`src/rtl/delay_line_ctrl.sv`:
```
// Programmable delay line with a priming state machine.
// A fixed chain of MAX_TAPS stages shifts every cycle; the output tap is
// selected by taps_active. After every (re)start the FSM waits taps_active
// cycles in PRIME so that only words that have travelled the full selected
// delay are ever flagged valid.
module delay_line_ctrl #(
  parameter int              WIDTH      = 40,
  parameter int              MAX_TAPS   = 16,
  parameter int              DEF_TAPS   = 10,
  parameter logic [WIDTH-1:0] BLANK_WORD = '0
) (
  input  logic             clk,
  input  logic             reset_n,
  input  logic             enable,
  input  logic [WIDTH-1:0] data_i,
  input  logic             cfg_valid,
  input  logic [6:0]       cfg_taps,
  output logic             cfg_ready,
  output logic [WIDTH-1:0] data_o,
  output logic             out_valid,
  output logic [6:0]       taps_active,
  output logic             busy
);

  localparam int         IW        = $clog2(MAX_TAPS);
  localparam logic [6:0] MAX_TAPS7 = 7'(MAX_TAPS);
  localparam logic [6:0] DEF_TAPS7 = 7'(DEF_TAPS);

  typedef enum logic [1:0] {IDLE, PRIME, RUN} state_t;

  state_t           state_reg, state_next;
  logic [6:0]       cnt_reg, cnt_next;
  logic [6:0]       taps_reg, taps_next;
  logic [6:0]       cfg_clamped;
  logic             accept;
  logic [IW-1:0]    tap_idx;
  logic [WIDTH-1:0] stage [MAX_TAPS];

  // Delay chain: shifts unconditionally; never flushed on reconfiguration.
  always_ff @(posedge clk or negedge reset_n) begin
    if (!reset_n) begin
      for (int i = 0; i < MAX_TAPS; i++) stage[i] <= '0;
    end else begin
      stage[0] <= data_i;
      for (int i = 1; i < MAX_TAPS; i++) stage[i] <= stage[i-1];
    end
  end

  // Clamp the requested delay into the legal range 1..MAX_TAPS.
  always_comb begin
    cfg_clamped = cfg_taps;
    if (cfg_taps == 7'd0)          cfg_clamped = 7'd1;
    else if (cfg_taps > MAX_TAPS7) cfg_clamped = MAX_TAPS7;
  end

  assign accept  = cfg_valid & cfg_ready;
  // Word sampled taps cycles ago sits in stage[taps-1] just before the edge.
  assign tap_idx = IW'(taps_reg - 7'd1);

  // State register with prime counter and active tap count.
  always_ff @(posedge clk or negedge reset_n) begin
    if (!reset_n) begin
      state_reg <= IDLE;
      cnt_reg   <= 7'd0;
      taps_reg  <= DEF_TAPS7;
    end else begin
      state_reg <= state_next;
      cnt_reg   <= cnt_next;
      taps_reg  <= taps_next;
    end
  end

  // Next-state logic; a low enable overrides every other event.
  always_comb begin
    state_next = state_reg;
    cnt_next   = cnt_reg;
    taps_next  = accept ? cfg_clamped : taps_reg;
    case (state_reg)
      IDLE: begin
        if (enable) begin
          state_next = PRIME;
          cnt_next   = taps_next;
        end
      end
      PRIME: begin
        if (!enable)               state_next = IDLE;
        else if (cnt_reg == 7'd1)  state_next = RUN;
        else                       cnt_next   = cnt_reg - 7'd1;
      end
      RUN: begin
        if (!enable) begin
          state_next = IDLE;
        end else if (accept) begin
          state_next = PRIME;
          cnt_next   = taps_next;
        end
      end
      default: state_next = IDLE;
    endcase
  end

  // State-decoded handshake and status outputs.
  always_comb begin
    busy      = (state_reg == PRIME);
    cfg_ready = (state_reg != PRIME);
  end

  assign taps_active = taps_reg;

  // Registered data path: valid and data follow the state being entered.
  always_ff @(posedge clk or negedge reset_n) begin
    if (!reset_n) begin
      out_valid <= 1'b0;
      data_o    <= BLANK_WORD;
    end else if (state_next == RUN) begin
      out_valid <= 1'b1;
      data_o    <= stage[tap_idx];
    end else begin
      out_valid <= 1'b0;
      data_o    <= BLANK_WORD;
    end
  end

endmodule

```
`config.mk`:
```
export PLATFORM = asap7
export DESIGN_NAME = delay_line_ctrl
export DESIGN_NICKNAME = d
export VERILOG_FILES = /design/src/rtl/delay_line_ctrl.sv
export SDC_FILE = /design/constraint.sdc
export NUM_CORES = 1
export LEC_CHECK = 0
export ABC_AREA = 1
export BUFFER_PORTS_ARGS = -buffer_cell BUFx2_ASAP7_75t_R
export CAP_MARGIN = 20
export CORE_MARGIN = 1
export CORE_UTILIZATION = 67
export CORNER = BC
export DETAILED_ROUTE_END_ITERATION = 10
export PLACE_DENSITY = 0.87
export SETUP_SLACK_MARGIN = 5.0
export SLEW_MARGIN = 20
export SYNTH_ARGS = -nofsm -noshare
export SYNTH_HDL_FRONTEND = slang
export SYNTH_SLANG_ARGS = --single-unit
```
`constraint.sdc`:
```
# times in ps, capacitances in fF
create_clock -name clk -period 610 [get_ports clk]
set_input_delay 183 -clock clk [delete_from_list [all_inputs] [get_ports clk]]
set_output_delay 183 -clock clk [all_outputs]
set_load 5 [all_outputs]
```
`asap7_excerpts/config.mk`:
```
# Some lines of asap7/config.mk
# A value set with ?= is a default, which the design's own settings replace.
export DONT_USE_CELLS          = *x1p*_ASAP7* *xp*_ASAP7*
export DONT_USE_CELLS          += SDF* ICG*
export MIN_ROUTING_LAYER       ?= M2
export MIN_CLK_ROUTING_LAYER   ?= M4
export MAX_ROUTING_LAYER       ?= M7
```
`asap7_excerpts/tech.lef`:
```
# Some lines of asap7/lef/asap7_tech_1x_201209.lef
LAYER M1
  TYPE ROUTING ;
  DIRECTION VERTICAL ;
  PITCH 0.036 ;
  WIDTH 0.018 ;
END M1
LAYER M2
  TYPE ROUTING ;
  DIRECTION HORIZONTAL ;
  WIDTH 0.018 ;
  PITCH 0.045 0.036 ;
END M2
LAYER M3
  TYPE ROUTING ;
  DIRECTION VERTICAL ;
  PITCH 0.036 ;
  WIDTH 0.018 ;
END M3
LAYER M4
  TYPE ROUTING ;
  DIRECTION HORIZONTAL ;
  PITCH 0.048 ;
  WIDTH 0.024 ;
END M4
LAYER M5
  TYPE ROUTING ;
  DIRECTION VERTICAL ;
  PITCH 0.048 ;
  WIDTH 0.024 ;
END M5
LAYER M6
  TYPE ROUTING ;
  DIRECTION HORIZONTAL ;
  PITCH 0.064 ;
  WIDTH 0.032 ;
END M6
LAYER M7
  TYPE ROUTING ;
  DIRECTION VERTICAL ;
  PITCH 0.064 ;
  WIDTH 0.032 ;
  TYPE ROUTING ;
  DIRECTION VERTICAL ;
END M7
# Some lines of asap7/lef/asap7sc7p5t_28_R_1x_220121a.lef
SITE asap7sc7p5t
  CLASS CORE ;
  SIZE 0.054 BY 0.270 ;
END asap7sc7p5t
```
`asap7_excerpts/setRC.tcl`:
```
# Some lines of asap7/setRC.tcl
# kohm/um and fF/um, for estimates until the routed wires are extracted.
set_layer_rc -layer M2 -resistance 4.62311E-02 -capacitance 1.84542E-01
set_layer_rc -layer M3 -resistance 3.63251E-02 -capacitance 1.53955E-01
set_layer_rc -layer M4 -resistance 2.03083E-02 -capacitance 1.89434E-01
set_layer_rc -layer M5 -resistance 1.93005E-02 -capacitance 1.71593E-01
set_layer_rc -layer M6 -resistance 1.18619E-02 -capacitance 1.76146E-01
set_layer_rc -layer M7 -resistance 1.25311E-02 -capacitance 1.47030E-01
set_wire_rc -signal -resistance 3.23151E-02 -capacitance 1.73323E-01
set_wire_rc -clock -resistance 5.13971E-02 -capacitance 1.44549E-01
```
`asap7_excerpts/cells.lib`:
```
/* Excerpt of the cell library that the flow read, with its values unchanged. Cells: for some kinds
   of gate, the type with the most instances after synthesis of the first run. It also covers part
   of the worst setup path after layout of the first run. Some of that path's arcs have their delay
   table, in full. All files have the units and conditions of the first. Everything else is left
   out. */
/* asap7/lib/NLDM/asap7sc7p5t_INVBUF_RVT_FF_nldm_220122.lib.gz */
library (asap7sc7p5t_INVBUF_RVT_FF_nldm_211120) {
  delay_model : table_lookup;
  capacitive_load_unit (1,ff);
  leakage_power_unit : "1pW";
  time_unit : "1ps";
  voltage_unit : "1V";
  input_threshold_pct_fall : 50;
  input_threshold_pct_rise : 50;
  nom_temperature : 0;
  nom_voltage : 0.77;
  output_threshold_pct_fall : 50;
  output_threshold_pct_rise : 50;
  slew_lower_threshold_pct_fall : 10;
  slew_lower_threshold_pct_rise : 10;
  slew_upper_threshold_pct_fall : 90;
  slew_upper_threshold_pct_rise : 90;
  operating_conditions (PVT_0P77V_0C) {
    process : 1;
    temperature : 0;
    voltage : 0.77;
  }
  lu_table_template (delay_template_7x7_x1) {
    variable_1 : input_net_transition;
    variable_2 : total_output_net_capacitance;
  }
  cell (BUFx2_ASAP7_75t_R) {
    area : 0.0729;
    pin (Y) {
      direction : output;
      function : "A";
      max_capacitance : 92.16;
      timing () {
        related_pin : "A";
        timing_sense : positive_unate;
        timing_type : combinational;
        cell_fall (delay_template_7x7_x1) {
          index_1 ("5, 10, 20, 40, 80, 160, 320");
          index_2 ("1.44, 2.88, 5.76, 11.52, 23.04, 46.08, 92.16");
          values ( \
            "13.3951, 15.6055, 19.421, 26.363, 39.8217, 66.6058, 120.096", \
            "15.033, 17.2451, 21.0313, 27.9712, 41.4448, 68.2199, 121.71", \
            "18.1586, 20.3794, 24.1683, 31.066, 44.5322, 71.325, 124.821", \
            "22.9131, 25.2633, 29.1814, 36.1697, 49.6531, 76.4239, 129.922", \
            "29.5341, 32.0679, 36.0939, 43.2757, 56.7233, 83.4518, 136.725", \
            "38.7051, 41.5085, 45.8997, 53.2235, 66.7106, 93.3994, 146.873", \
            "51.8613, 55.0698, 59.9474, 67.7138, 81.4166, 108.192, 161.789" \
          );
        }
      }
    }
    pin (A) {
      direction : input;
      capacitance : 0.577042;
    }
  }
  cell (INVx1_ASAP7_75t_R) {
    area : 0.04374;
    leakage_power () {
      value : 32.6162;
    }
    pin (Y) {
      direction : output;
      function : "!A";
      max_capacitance : 46.08;
    }
    pin (A) {
      direction : input;
      capacitance : 0.683716;
    }
  }
  cell (INVx2_ASAP7_75t_R) {
    area : 0.05832;
    pin (Y) {
      direction : output;
      function : "!A";
      max_capacitance : 92.16;
      timing () {
        related_pin : "A";
        timing_sense : negative_unate;
        timing_type : combinational;
        cell_fall (delay_template_7x7_x1) {
          index_1 ("5, 10, 20, 40, 80, 160, 320");
          index_2 ("1.44, 2.88, 5.76, 11.52, 23.04, 46.08, 92.16");
          values ( \
            "4.47426, 6.20442, 9.5891, 16.3103, 29.6125, 56.3383, 109.688", \
            "5.5889, 7.70026, 11.1566, 17.8942, 31.1912, 57.9566, 111.218", \
            "7.02784, 9.84565, 14.151, 21.0103, 34.3626, 60.9401, 114.352", \
            "8.81972, 12.6278, 18.3764, 26.9845, 40.8532, 67.3162, 120.692", \
            "10.8972, 15.9492, 23.5895, 35.3561, 52.8341, 80.2448, 133.61", \
            "13.0908, 19.7824, 30.0078, 45.5245, 69.041, 104.484, 160.105", \
            "14.6247, 23.7224, 37.5652, 58.4144, 90.0868, 136.842, 207.862" \
          );
        }
      }
    }
    pin (A) {
      direction : input;
      capacitance : 1.32045;
    }
  }
}
/* asap7/lib/NLDM/asap7sc7p5t_OA_RVT_FF_nldm_211120.lib.gz */
library (asap7sc7p5t_OA_RVT_FF_nldm_211120) {
  cell (OAI21x1_ASAP7_75t_R) {
    area : 0.11664;
    leakage_power () {
      value : 91.5746;
    }
    pin (Y) {
      direction : output;
      function : "(!A1 * !A2) + (!B)";
      max_capacitance : 46.08;
    }
    pin (A1) {
      direction : input;
      capacitance : 1.23921;
    }
    pin (A2) {
      direction : input;
      capacitance : 1.07892;
    }
    pin (B) {
      direction : input;
      capacitance : 1.37889;
    }
  }
}
/* asap7/lib/NLDM/asap7sc7p5t_SIMPLE_RVT_FF_nldm_211120.lib.gz */
library (asap7sc7p5t_SIMPLE_RVT_FF_nldm_250407) {
  cell (NOR2x1_ASAP7_75t_R) {
    area : 0.08748;
    cell_leakage_power : 45.8729;
    leakage_power () {
      value : 45.8729;
    }
    pin (Y) {
      direction : output;
      function : "(!A * !B)";
      max_capacitance : 46.08;
    }
    pin (A) {
      direction : input;
      capacitance : 1.08944;
    }
    pin (B) {
      direction : input;
      capacitance : 1.10419;
    }
  }
}
/* asap7/lib/NLDM/asap7sc7p5t_SEQ_RVT_FF_nldm_220123.lib */
library (asap7sc7p5t_SEQ_RVT_FF_nldm_220123) {
  cell (DFFASRHQNx1_ASAP7_75t_R) {
    area : 0.37908;
    leakage_power () {
      value : 190.671;
    }
    pin (QN) {
      direction : output;
      function : "IQN";
      max_capacitance : 46.08;
    }
    pin (CLK) {
      direction : input;
      capacitance : 0.503152;
    }
    pin (D) {
      direction : input;
      capacitance : 0.623429;
    }
    pin (RESETN) {
      direction : input;
      capacitance : 0.802909;
    }
    pin (SETN) {
      direction : input;
      capacitance : 1.16446;
    }
    ff (IQN,IQNN) {
      clear : "!SETN";
      clocked_on : "CLK";
      next_state : "!D";
      preset : "!RESETN";
    }
  }
}
```
=== Word level (Yosys, flattened, before mapping) ===
Cells that the tools add are included.

* Div/mod/pow operators: 0
* Multiply operators: 0
* Add/subtract/negate cells: 2
* Reduce and logical (&&, ||, !) cells: 4
* Bitwise logic cells: 2
* Muxes and demuxes: 20
* Eq/ne operators: 10
* Magnitude comparators: 2
* Shift-type cells: 0

{| class="wikitable"
|+ Operators by type and width
! cell !! count
|-
| $bmux 40 s4 || 1
|-
| $mux 40 || 3
|-
| $mux 7 || 8
|-
| $pmux 7 s3 || 1
|-
| $mux 2 || 5
|-
| $ne 2x2->1 const B || 5
|-
| $eq 7x1->1 const B || 1
|-
| $gt 7x5->1 const B || 1
|-
| $logic_not 7->1 || 1
|-
| $sub 7x1->7 const B || 1
|-
| $pmux 2 s3 || 1
|-
| $reduce_and 6->1 || 1
|-
| $ge 5x5->1 const B || 1
|-
| $not 4->5 || 1
|-
| $eq 2x2->1 const B || 2
|-
| $sub 4x1->4 const B || 1
|-
| $reduce_bool 3->1 || 1
|-
| $eq 2x1->1 const B || 1
|-
| $logic_not 2->1 || 1
|-
| $ne 2x1->1 const B || 1
|-
| $and 1x1->1 || 1
|-
| $mux 1 || 1
|}

* Memories kept: 0
* Input port bits: 51
* Bits in read-only memories: 0
* Bits in registers: 697
* RAM bits: 0
* Bits in latches: 0
* Word-level logic and storage cells: 61
* Output and inout port bits: 50

=== Depth between registers and ports, before layout ===
Gate-level depths: netlist of the first run.

* Depth after elaboration: 7
* Gate-level depth with buffers: 9
* Depth with buffers taken out: 8

=== Worst setup path after synthesis of the first run ===
No wires, ideal clock.

* Path type: register to output
* Start: reg taps_reg[0] (netlist: taps_active[0])
* End: out taps_active[0]
* Path buffers: 3
* Arrival: 156.0 ps
* Cell stages (with the launch flop): 5
* Data required time: 427.0 ps
* Slack: 271.0 ps
* Path through: DFFASRHQNx1 BUFx3 INVx1 BUFx2 BUFx3

{| class="wikitable"
|+ RTL lines
! element !! RTL line !! RTL
|-
| start, declared || 33 || <nowiki>logic [6:0] taps_reg, taps_next;</nowiki>
|-
| start signal, assigned || 69 || <nowiki>taps_reg <= taps_next;</nowiki>
|-
| end, declared || 21 || <nowiki>output logic [6:0] taps_active,</nowiki>
|}

No word-level cell between the ends.

=== Worst setup path in the final report of the first run ===
* Start: reg taps_reg[1] (netlist: taps_active[1])
* End: out taps_active[1]

No word-level cell between the ends.

=== The excerpt's cells in the synthesized netlist of the first run ===
{| class="wikitable"
|+ Cells by type
! library cell !! count !! area of all instances (um2)
|-
| DFFASRHQNx1 || 696 || 263.840
|-
| INVx1 || 671 || 29.350
|-
| NOR2x1 || 514 || 44.965
|-
| OAI21x1 || 324 || 37.791
|-
| BUFx2 || 110 || 8.019
|-
| INVx2 || 3 || 0.175
|-
| types not in the excerpt (19) || 463 || 52.459
|-
| total || 2781 || 436.598
|}

=== Worst setup path after layout of the first run, arc by arc ===
Extracted parasitics: loads include the wires, and delays are computed at the effective capacitance, not at the whole load.

* Path type: register to output
* Clock arrival at the launching flip-flop: 69.3 ps

{| class="wikitable"
|+ Arcs
! library cell !! pins !! transitions !! input wire delay (ps) !! input slew (ps) !! fanout !! output load (fF) !! arc delay (ps) !! arrival at the output (ps)
|-
| DFFASRHQNx1 || CLK to QN || rise to rise || 0.0 || 13.4 || 12 || 17.46 || 89.6 || 158.8
|-
| INVx2 || A to Y || rise to fall || 2.9 || 115.5 || 30 || 43.95 || 71.8 || 233.5
|-
| BUFx2 || A to Y || fall to fall || 4.7 || 153.7 || 1 || 5.14 || 43.9 || 282.1
|}

* Arrival: 282.6 ps
* Data required time: 427.0 ps
* Slack: 144.4 ps

==> impl_metrics.toml, run 1 <==
[timing]
slew_headroom_pct = 19.0
post-route-min-period_ps = 466
final-hold-violation-count = 0
fin_setup_tns_ps = 0
grt_setup_unrepaired = "no"
worst_slew_pin_slew_ps = 259
setup_viol_count_final = 0
slew_viol_final = 0
maximum_clock_rate_mhz = 2150
finalClockSkew_ps = 8.51
fin_crit_sh_pct = 76.3

[logic_synthesis]
synth_seq_area_share_pct = 60.4
synthCells = 2781
synth_most_common_cell = "DFFASRHQNx1_ASAP7_75t_R"
synth_top_area_cells = "DFFASRHQNx1_ASAP7_75t_R 60%, NOR2x1_ASAP7_75t_R 10%, OAI21x1_ASAP7_75t_R 8.7%, INVx1_ASAP7_75t_R 6.7%, AOI21x1_ASAP7_75t_R 6.4%"
synth_largest_area_cell = "DFFASRHQNx1_ASAP7_75t_R"
syn_area_sq_um = 437
synth_largest_type_area_fraction_pct = 60.4
syn-mean-instance-area_sq_um = 0.157
synth-seq-cells = 696
async_flop_share_pct = 100
synth_flop_cell = "DFFASRHQNx1_ASAP7_75t_R"
synth_cell_type_count = 25
synth.cells.most_frequent = "696 x DFFASRHQNx1_ASAP7_75t_R, 671 x INVx1_ASAP7_75t_R, 514 x NOR2x1_ASAP7_75t_R"
synthesis.yosys.warnings = 1

[routing]
wl_m4_mm = 1.05
first_iter_violations = 661
postRouteWirelength_mm = 7.76
count_of_antenna_violating_nets_left_after_detailed_routing = 0
route.detailed.wl_per_inst_um = 2.05
m2Wirelength_mm = 2.45
drt_pre_antenna_iters = 4
via_count_normalized_by_instance_count = 6.74
drc = 0
vias = 25600
wl_m3_mm = 4.12

[placement]
placement.io_buffers = 100
place_hpwl_mm = 5.10
gp_congestion = 0.574

[floorplan]
coreArea_sq_um = 647
height_of_the_die_um = 27.5
die_area_sq_um = 758
floorplan.initialDensity_pct = 67.5
floorplan.io_pins = 101
fp.dieW_um = 27.5
number_of_standard_cell_rows_in_the_floorplan = 94

[clocking]
clk-insertion-delay-late_ps = 73
cts_sinks = 696
postCtsSetupRepairBufs = 0
clock_tree.root_cell = "BUFx8_ASAP7_75t_R"
cts.clk_slew.worst_paths_ps = 17
clockBufferDepth = 3
cts_resized = 0
clock_tree_from_tritoncts = "built"
cts-hold-fix-buffers = 0
cts_buffers = 35
ctsHtreeMaxLevel = 2

[cells_and_area]
biggestRegsByFlops = "stage x640, data_o x40"
largest_reg_flops = 640
drive_above_1_share_pct = 6.39
largest_register = "stage"
fin_nets = 3580
nFillCells = 2857
antenna-diode-count = 0
multi_input_area_sq_um = 134
sequential_cell_area_sq_um = 264
area.growth.synth_to_final_pct = 12.6

[run]
cap_violations = 0

[critical_path]
end_point_of_the_critical_path = "taps_active[1]"
worst_reg2reg_endpoint = "data_o[36]"
cell_depth_of_the_worst_flop_to_flop_path = 8
critPathMaxFanout = 30
setup_cp_type = "reg2out"
timing.critical_path.to_type = "primary output"
timing.critical_path.from_type = "flip-flop"
reg2reg_from = "taps_active[0]"
worst_ep_required_time_ps = 427
reg2reg_setup_slack_ps = 160
worst_setup_path_startpoint = "taps_active[1]"
cp.arrival_ps = 283

[global_routing]
global_route.usage.total_pct = 12.6
number_of_global_route_vias_before_repair = 24000
global_route_wire_length_before_repair_mm = 12.5
overflow = 0
grt_max_degree = 99

[power]
power_per_cell_area_mw_per_mm2 = 6720
total_power_uw = 3300
leakagePower_uw = 0.197
power.ir.vdd_worst_mv = 3.12

[hold_path]
hold_path_class = "reg2reg"

[run_status]
status = "completed"
## where the power goes
part           switching [uW]  total [uW]  internal [uW]
Combinational             428         631            202
Sequential               69.4        1480           1420
Clock                     584        1190            605
Total                    1080        3300           2220
## per-layer routing
metal / track usage (%) / share of wire (%) / vias to the layer above
M1: - / - / 9032
M2: 31.1 / 32 / 14400
M3: 27.0 / 53 / 1954
M4: 2.20 / 13 / 143
M5: 1.71 / 1.9 / 2
M6: 0 / 0.026 / 0
M7: 0 / 0 / -
## area by class of cell
class | instances | area share [%]
clock buffer | 51 | 2.65
clock inverter | 10 | 0.228
inverter | 674 | 6.02
multi-input combinational | 1282 | 27.2
sequential | 696 | 53.7
tap | 236 | 1.40
tie | 696 | 6.19
timing repair buffer | 144 | 2.65
## layout by cell type, fill, tap and decap left out, types with 7 or more instances in the layout
cell / n
DFFASRHQNx1_ASAP7_75t_R: 696
TIEHIx1_ASAP7_75t_R: 696
INVx1_ASAP7_75t_R: 668
NOR2x1_ASAP7_75t_R: 514
OAI21x1_ASAP7_75t_R: 324
AOI21x1_ASAP7_75t_R: 240
NAND2x1_ASAP7_75t_R: 113
BUFx2_ASAP7_75t_R: 106
BUFx16f_ASAP7_75t_R: 35
NAND3x1_ASAP7_75t_R: 24
BUFx3_ASAP7_75t_R: 22
OAI22x1_ASAP7_75t_R: 21
BUFx6f_ASAP7_75t_R: 19
NOR3x1_ASAP7_75t_R: 14
BUFx8_ASAP7_75t_R: 10
AOI22x1_ASAP7_75t_R: 7
AO21x1_ASAP7_75t_R: 7
## worst max-delay path, stage by stage (launching register included)
cell	delay (ps)
DFFASRHQNx1_ASAP7_75t_R	90
INVx2_ASAP7_75t_R	72
BUFx2_ASAP7_75t_R	44
## per-stage QoR
stage / cell area, sq um / worst slack [ps] / std cells / utilization (%) / hold slack, ps
6_report: 492 / 144 / 3789 / 76.0 / 27.5
5_1_grt: 492 / 138 / 3789 / 76.0 / 30.4
4_1_cts: 491 / 141 / 3788 / 76.0 / 30.3
3_5_place_dp: 477 / 192 / 3727 / 73.8 / 32.7
3_3_place_gp: 477 / 201 / 3725 / 73.7 / 32.3
2_1_floorplan: 467 / 271 / 3476 / - / 32.0
## how the worst min path moves through the flow
stage	startpoint	end	slack [ps]	cells after the start
after floorplan	stage[208]	stage[168]	32	1
after global placement	stage[208]	stage[168]	32	1
after detailed placement	stage[208]	stage[168]	33	1
after CTS	stage[238]	stage[198]	30	1
after global routing	stage[444]	stage[404]	30	1
final	stage[349]	stage[309]	28	1
## kinds of logic (layout without fill, tap and decap cells)
family,count (synthesis),count (layout),share of synthesized area [%]
simple gates,679,679,14.3
buf+inv,802,879,8.97
other cells,1,696,0.0100
compound gates,600,600,16.2
flops,696,696,60.4
xor+xnor,3,3,0.110
Power figures use the tool's default switching activity.
==> run 2: changes to the inputs <==
- ABC_AREA: 1 -> 0
- CORE_UTILIZATION: 67 -> 56
- PLACE_DENSITY: 0.87 -> 0.78
- clock period: 610 -> 390 ps (I/O delays scaled with it)
==> impl_metrics.toml, run 2 <==
[clocking]
clk-insertion-delay-late_ps = 74
postCtsSetupRepairBufs = 0
ctsHtreeMaxLevel = 2
cts_resized = 0
cts_buffers = 35
cts-hold-fix-buffers = 0
cts.clk_slew.worst_paths_ps = 15
clockBufferDepth = 3
clock_tree.root_cell = "BUFx8_ASAP7_75t_R"
cts_sinks = 696
clock_tree_from_tritoncts = "built"

[timing]
worst_slew_pin_slew_ps = 236
post-route-min-period_ps = 345
slew_headroom_pct = 26.3
maximum_clock_rate_mhz = 2900
finalClockSkew_ps = 9.39
grt_setup_unrepaired = "no"
setup_viol_count_final = 0
fin_setup_tns_ps = 0
fin_crit_sh_pct = 88.5
slew_viol_final = 0
final-hold-violation-count = 0

[cells_and_area]
area.growth.synth_to_final_pct = 13.1
drive_above_1_share_pct = 13.3
biggestRegsByFlops = "stage x640, data_o x40"
layout.cells.most_common_list = "696 x DFFASRHQNx1_ASAP7_75t_R, 696 x TIEHIx1_ASAP7_75t_R, 649 x INVx1_ASAP7_75t_R, 190 x AND3x1_ASAP7_75t_R, 162 x NAND2x1_ASAP7_75t_R"
fin_nets = 3222
nFillCells = 3416
antenna-diode-count = 0
largest_reg_flops = 640
layout.cells.non_filler = 3442
largest_register = "stage"

[logic_synthesis]
syn_area_sq_um = 399
synth_seq_area_share_pct = 66.1
async_flop_share_pct = 100
synth_most_common_cell = "DFFASRHQNx1_ASAP7_75t_R"
synth_top_area_cells = "DFFASRHQNx1_ASAP7_75t_R 66%, INVx1_ASAP7_75t_R 7.1%, OA211x2_ASAP7_75t_R 4.7%, AND3x1_ASAP7_75t_R 4.2%, NAND2x1_ASAP7_75t_R 3.6%"
synth.cells.most_frequent = "696 x DFFASRHQNx1_ASAP7_75t_R, 650 x INVx1_ASAP7_75t_R, 190 x AND3x1_ASAP7_75t_R"
synth_flop_cell = "DFFASRHQNx1_ASAP7_75t_R"
synth_largest_type_area_fraction_pct = 66.1
synth_cell_type_count = 35
synthCells = 2441
syn-mean-instance-area_sq_um = 0.163
synthesis.yosys.warnings = 1
synth_largest_area_cell = "DFFASRHQNx1_ASAP7_75t_R"
synth-seq-cells = 696

[critical_path]
timing.critical_path.from_type = "flip-flop"
cp.arrival_ps = 228
timing.critical_path.to_type = "primary output"
worst_ep_required_time_ps = 273
critPathMaxFanout = 12
setup_cp_type = "reg2out"

[routing]
via_count_normalized_by_instance_count = 7.05
vias = 24300
wl_m4_um = 954
postRouteWirelength_mm = 7.18
wl_m3_mm = 3.64
count_of_antenna_violating_nets_left_after_detailed_routing = 0
drt_pre_antenna_iters = 6
m2Wirelength_mm = 2.47
drc = 0
route.detailed.wl_per_inst_um = 2.09
first_iter_violations = 921

[floorplan]
height_of_the_die_um = 28.7
fp.dieW_um = 28.7
number_of_standard_cell_rows_in_the_floorplan = 98
die_area_sq_um = 823
floorplan.io_pins = 101
floorplan.initialDensity_pct = 56.6
coreArea_sq_um = 704

[global_routing]
number_of_global_route_vias_before_repair = 21900
global_route.usage.total_pct = 10.4
grt_max_degree = 153
global_route_wire_length_before_repair_mm = 11.4
overflow = 0

[placement]
numPlacedInstances = 3379
gp_congestion = 0.559
place_hpwl_mm = 4.52
placement.io_buffers = 100

[power]
leakagePower_uw = 0.188
total_power_uw = 5280
power.ir.vdd_worst_mv = 6.07
power_per_cell_area_mw_per_mm2 = 11700

[run_status]
status = "completed"

[hold_path]
hold_path_class = "reg2reg"

[run]
cap_violations = 0
==> run 2: final timing paths <==
kind,from,end,slack (ps),depth (start not counted)
setup / recovery,out_valid,busy,45,3
hold / removal,stage[392],stage[352],27,1
setup reg to reg,taps_active[0],data_o[24],79,6
hold reg to reg,stage[392],stage[352],27,1
max in group asynchronous,reset_n,stage[145],203,3
min in group asynchronous,reset_n,stage[608],45,1
==> run 2: critical path: stages (launching register included) <==
cell and delay (ps):
DFFASRHQNx1_ASAP7_75t_R 62, NAND2x1_ASAP7_75t_R 49, INVx2_ASAP7_75t_R 18, BUFx2_ASAP7_75t_R 25
==> run 2: kinds of logic after synthesis <==
logic type	Yosys count	synth area share [%]
AOI/OAI and AO/OA	428	11.9
buffers and inverters	802	10.3
xor gates and xnor gates	4	0.161
other	1	0.0110
and+or+nand+nor	510	11.5
DFF	696	66.1
==> run 2: where the power goes <==
part	total (uW)	switching (uW)	leakage (uW)	internal (uW)
registers	2350	92.7	0.0820	2260
logic	1060	636	0.0927	424
clock network	1870	917	0.0138	957
total	5280	1650	0.188	3640
==> run 2: per-layer routing <==
metal	vias up	GRT usage (%)	share of wire, %
M7	-	0	0
M6	0	0	0
M5	2	1.32	1.5
M4	124	2.04	13
M3	1891	21.2	51
M2	13800	27.1	34
M1	8412	-	-
==> run 2: area by class of cell <==
class                           instances  area, sq um  share of cell area [%]
Sequential cell                       696          264                    58.4
Multi-Input combinational cell        942         94.0                    20.8
Tie cell                              696         30.4                    6.74
Inverter                              656         28.8                    6.39
Clock buffer                           49         13.0                    2.88
Timing Repair Buffer                  144         12.7                    2.81
Tap cell                              246         7.17                    1.59
Clock inverter                         13         1.44                   0.320
==> run 2: per-stage QoR <==
| stage | area [sq um] | utilization (%) | hold WS [ps] | setup slack, ps |
|---|---|---|---|---|
| floorplan | 429 | - | 32.0 | 148 |
| global placement | 437 | 62.0 | 32.4 | 78.9 |
| detailed placement | 437 | 62.0 | 32.9 | 81.1 |
| CTS | 451 | 64.0 | 25.5 | 42.7 |
| global route | 451 | 64.1 | 24.6 | 34.8 |
| finish | 451 | 64.1 | 26.5 | 45.0 |
==> run 3: changes to the inputs <==
- BUFFER_PORTS_ARGS: -buffer_cell BUFx2_ASAP7_75t_R -> unset
- CELL_PAD_IN_SITES_DETAIL_PLACEMENT: unset -> 1
- CELL_PAD_IN_SITES_GLOBAL_PLACEMENT: unset -> 1
- CORE_UTILIZATION: 56 -> 48
- DONT_BUFFER_PORTS: unset -> 1
- PLACE_DENSITY: 0.78 -> unset
- PLACE_DENSITY_LB_ADDON: unset -> 0.1
==> impl_metrics.toml, run 3 (same netlist as run 2, synthesis figures left out) <==
[routing]
wl_m4_um = 669
m2Wirelength_mm = 3.09
drt_pre_antenna_iters = 4
first_iter_violations = 767
route.detailed.wl_per_inst_um = 2.34
postRouteWirelength_mm = 7.86
wl_m3_mm = 3.97
vias = 23600
count_of_antenna_violating_nets_left_after_detailed_routing = 0
drc = 0
via_count_normalized_by_instance_count = 7.02

[critical_path]
crit_path_top_delay_cell = "BUFx16f_ASAP7_75t_R"
worstPathCellList = "BUFx24 -> BUFx24 -> BUFx24 -> BUFx16f"
timing.critical_path.slowest_cell_delay_ps = 40
timing.critical_path.from_type = "input port"
setup_cp_type = "in2async"
cp.arrival_ps = 438
worst_reg2reg_endpoint = "data_o[17]"
timing.critical_path.to_type = "async pin"
reg2reg_from = "taps_active[1]"
critPathMaxFanout = 116
critical-path-top-cell-by-count = "BUFx24_ASAP7_75t_R"
cell_depth_of_the_worst_flop_to_flop_path = 6
reg2reg_setup_slack_ps = 84
worst_ep_required_time_ps = 481

[clocking]
clockBufferDepth = 3
cts.clk_slew.worst_paths_ps = 16
clock_tree_from_tritoncts = "built"
clk-insertion-delay-late_ps = 73
cts_sinks = 696
ctsHtreeMaxLevel = 2
clock_tree.root_cell = "BUFx8_ASAP7_75t_R"
cts_buffers = 37
cts-hold-fix-buffers = 0

[global_routing]
grt_max_degree = 344
global_route.usage.total_pct = 9.77
overflow = 0
number_of_global_route_vias_before_repair = 22200
global_route_wire_length_before_repair_mm = 12.2

[hold_path]
hold_path_class = "reg2reg"
holdCritStartpoint = "stage[524]"
hold_depth = 1
min_delay_worst_endpoint = "stage[484]"

[floorplan]
fp.dieW_um = 30.8
die_area_sq_um = 951
number_of_standard_cell_rows_in_the_floorplan = 106
floorplan.io_pins = 101
coreArea_sq_um = 824
floorplan.initialDensity_pct = 48.4
height_of_the_die_um = 30.8

[timing]
post-route-min-period_ps = 347
finalClockSkew_ps = 7.64
final-hold-violation-count = 0
slew_headroom_pct = 20.3
maximum_clock_rate_mhz = 2880
slew_viol_final = 0
setup_viol_count_final = 0
fin_setup_tns_ps = 0
grt_setup_unrepaired = "no"
smallest_hold_slack_ps = 26.4
final_worst_setup_slack_ps = 43.3
fin_crit_sh_pct = 88.9
worst_slew_pin_slew_ps = 255

[placement]
gp_congestion = 0.545
dp_worst_setup_slack_ps = 32.7
place_hpwl_mm = 4.69
placement.io_buffers = 0

[cells_and_area]
drive_above_1_share_pct = 10.5
biggestRegsByFlops = "stage x640, data_o x40"
area.growth.synth_to_final_pct = 12.4
layout.cells.most_common_list = "696 x DFFASRHQNx1_ASAP7_75t_R, 696 x TIEHIx1_ASAP7_75t_R, 649 x INVx1_ASAP7_75t_R, 190 x AND3x1_ASAP7_75t_R, 162 x NAND2x1_ASAP7_75t_R"
postLayoutCoreUtil_pct = 54.4
antenna-diode-count = 0
largest_register = "stage"
largest_reg_flops = 640
fin_nets = 3121

[run_status]
status = "completed"

[power]
seqPwrFrac_pct = 43.5
netSwitchingFraction_pct = 30.8
power_per_cell_area_mw_per_mm2 = 12100
net-switching-power_uw = 1670
leakagePower_uw = 0.187
p_clk_share_pct = 37.3
combinationalPowerShare_pct = 19.2
power_report.internal_total_uw = 3750
total_power_uw = 5410
power.ir.vdd_worst_mv = 3.96

[run]
cap_violations = 0
run 3: layer usage:
layer / up-vias / part of all wire, % / global-route usage, %
M7: - / 0 / 0
M6: 0 / 0 / 0
M3: 1179 / 51 / 20.0
M5: 0 / 1.7 / 1.33
M2: 14100 / 39 / 24.6
M1: 8212 / - / -
M4: 128 / 8.5 / 2.19
run 3: worst max path at each step:
stage	start	to
2_1_floorplan	taps_active[0]	taps_active[0]
3_3_place_gp	reset_n	taps_active[3]
3_5_place_dp	reset_n	taps_active[3]
4_1_cts	taps_active[0]	taps_active[0]
5_1_grt	taps_active[0]	taps_active[0]
6_report	reset_n	stage[463]
run 3: critical path, delay by kind of cell:
kind	cells	cell delay, ps
buffers and inverters	4	139
run 3: what timing repair did:
action	CTS	global route
setup buffers	0	1
gates resized for setup	0	0
setup endpoints to repair	0	130
run 3: cell type report:
cell class / instances / area [sq um]
tie: 696 / 30.4
sequential: 696 / 264
timing repair buffer: 41 / 7.61
tap: 266 / 7.76
inverter: 656 / 28.8
clock buffer: 55 / 14.7
fill: 5306 / 375
multi-input combinational: 942 / 94.0
clock inverter: 11 / 1.24
run 3: metrics by stage:
step,cell area (sq um),cells
floorplan,429,3136
global placement,429,3287
detailed placement,429,3288
CTS,445,3354
global route,448,3363
finish,448,3363
run 3: power by group through the flow:
stage	combinational [uW]	sequential, uW	clock (uW)
finish	1040	2350	2020
global route	1090	2360	2110
CTS	1020	2360	2040
detailed placement	1020	2400	0
global placement	1010	2400	0
floorplan	876	2380	0
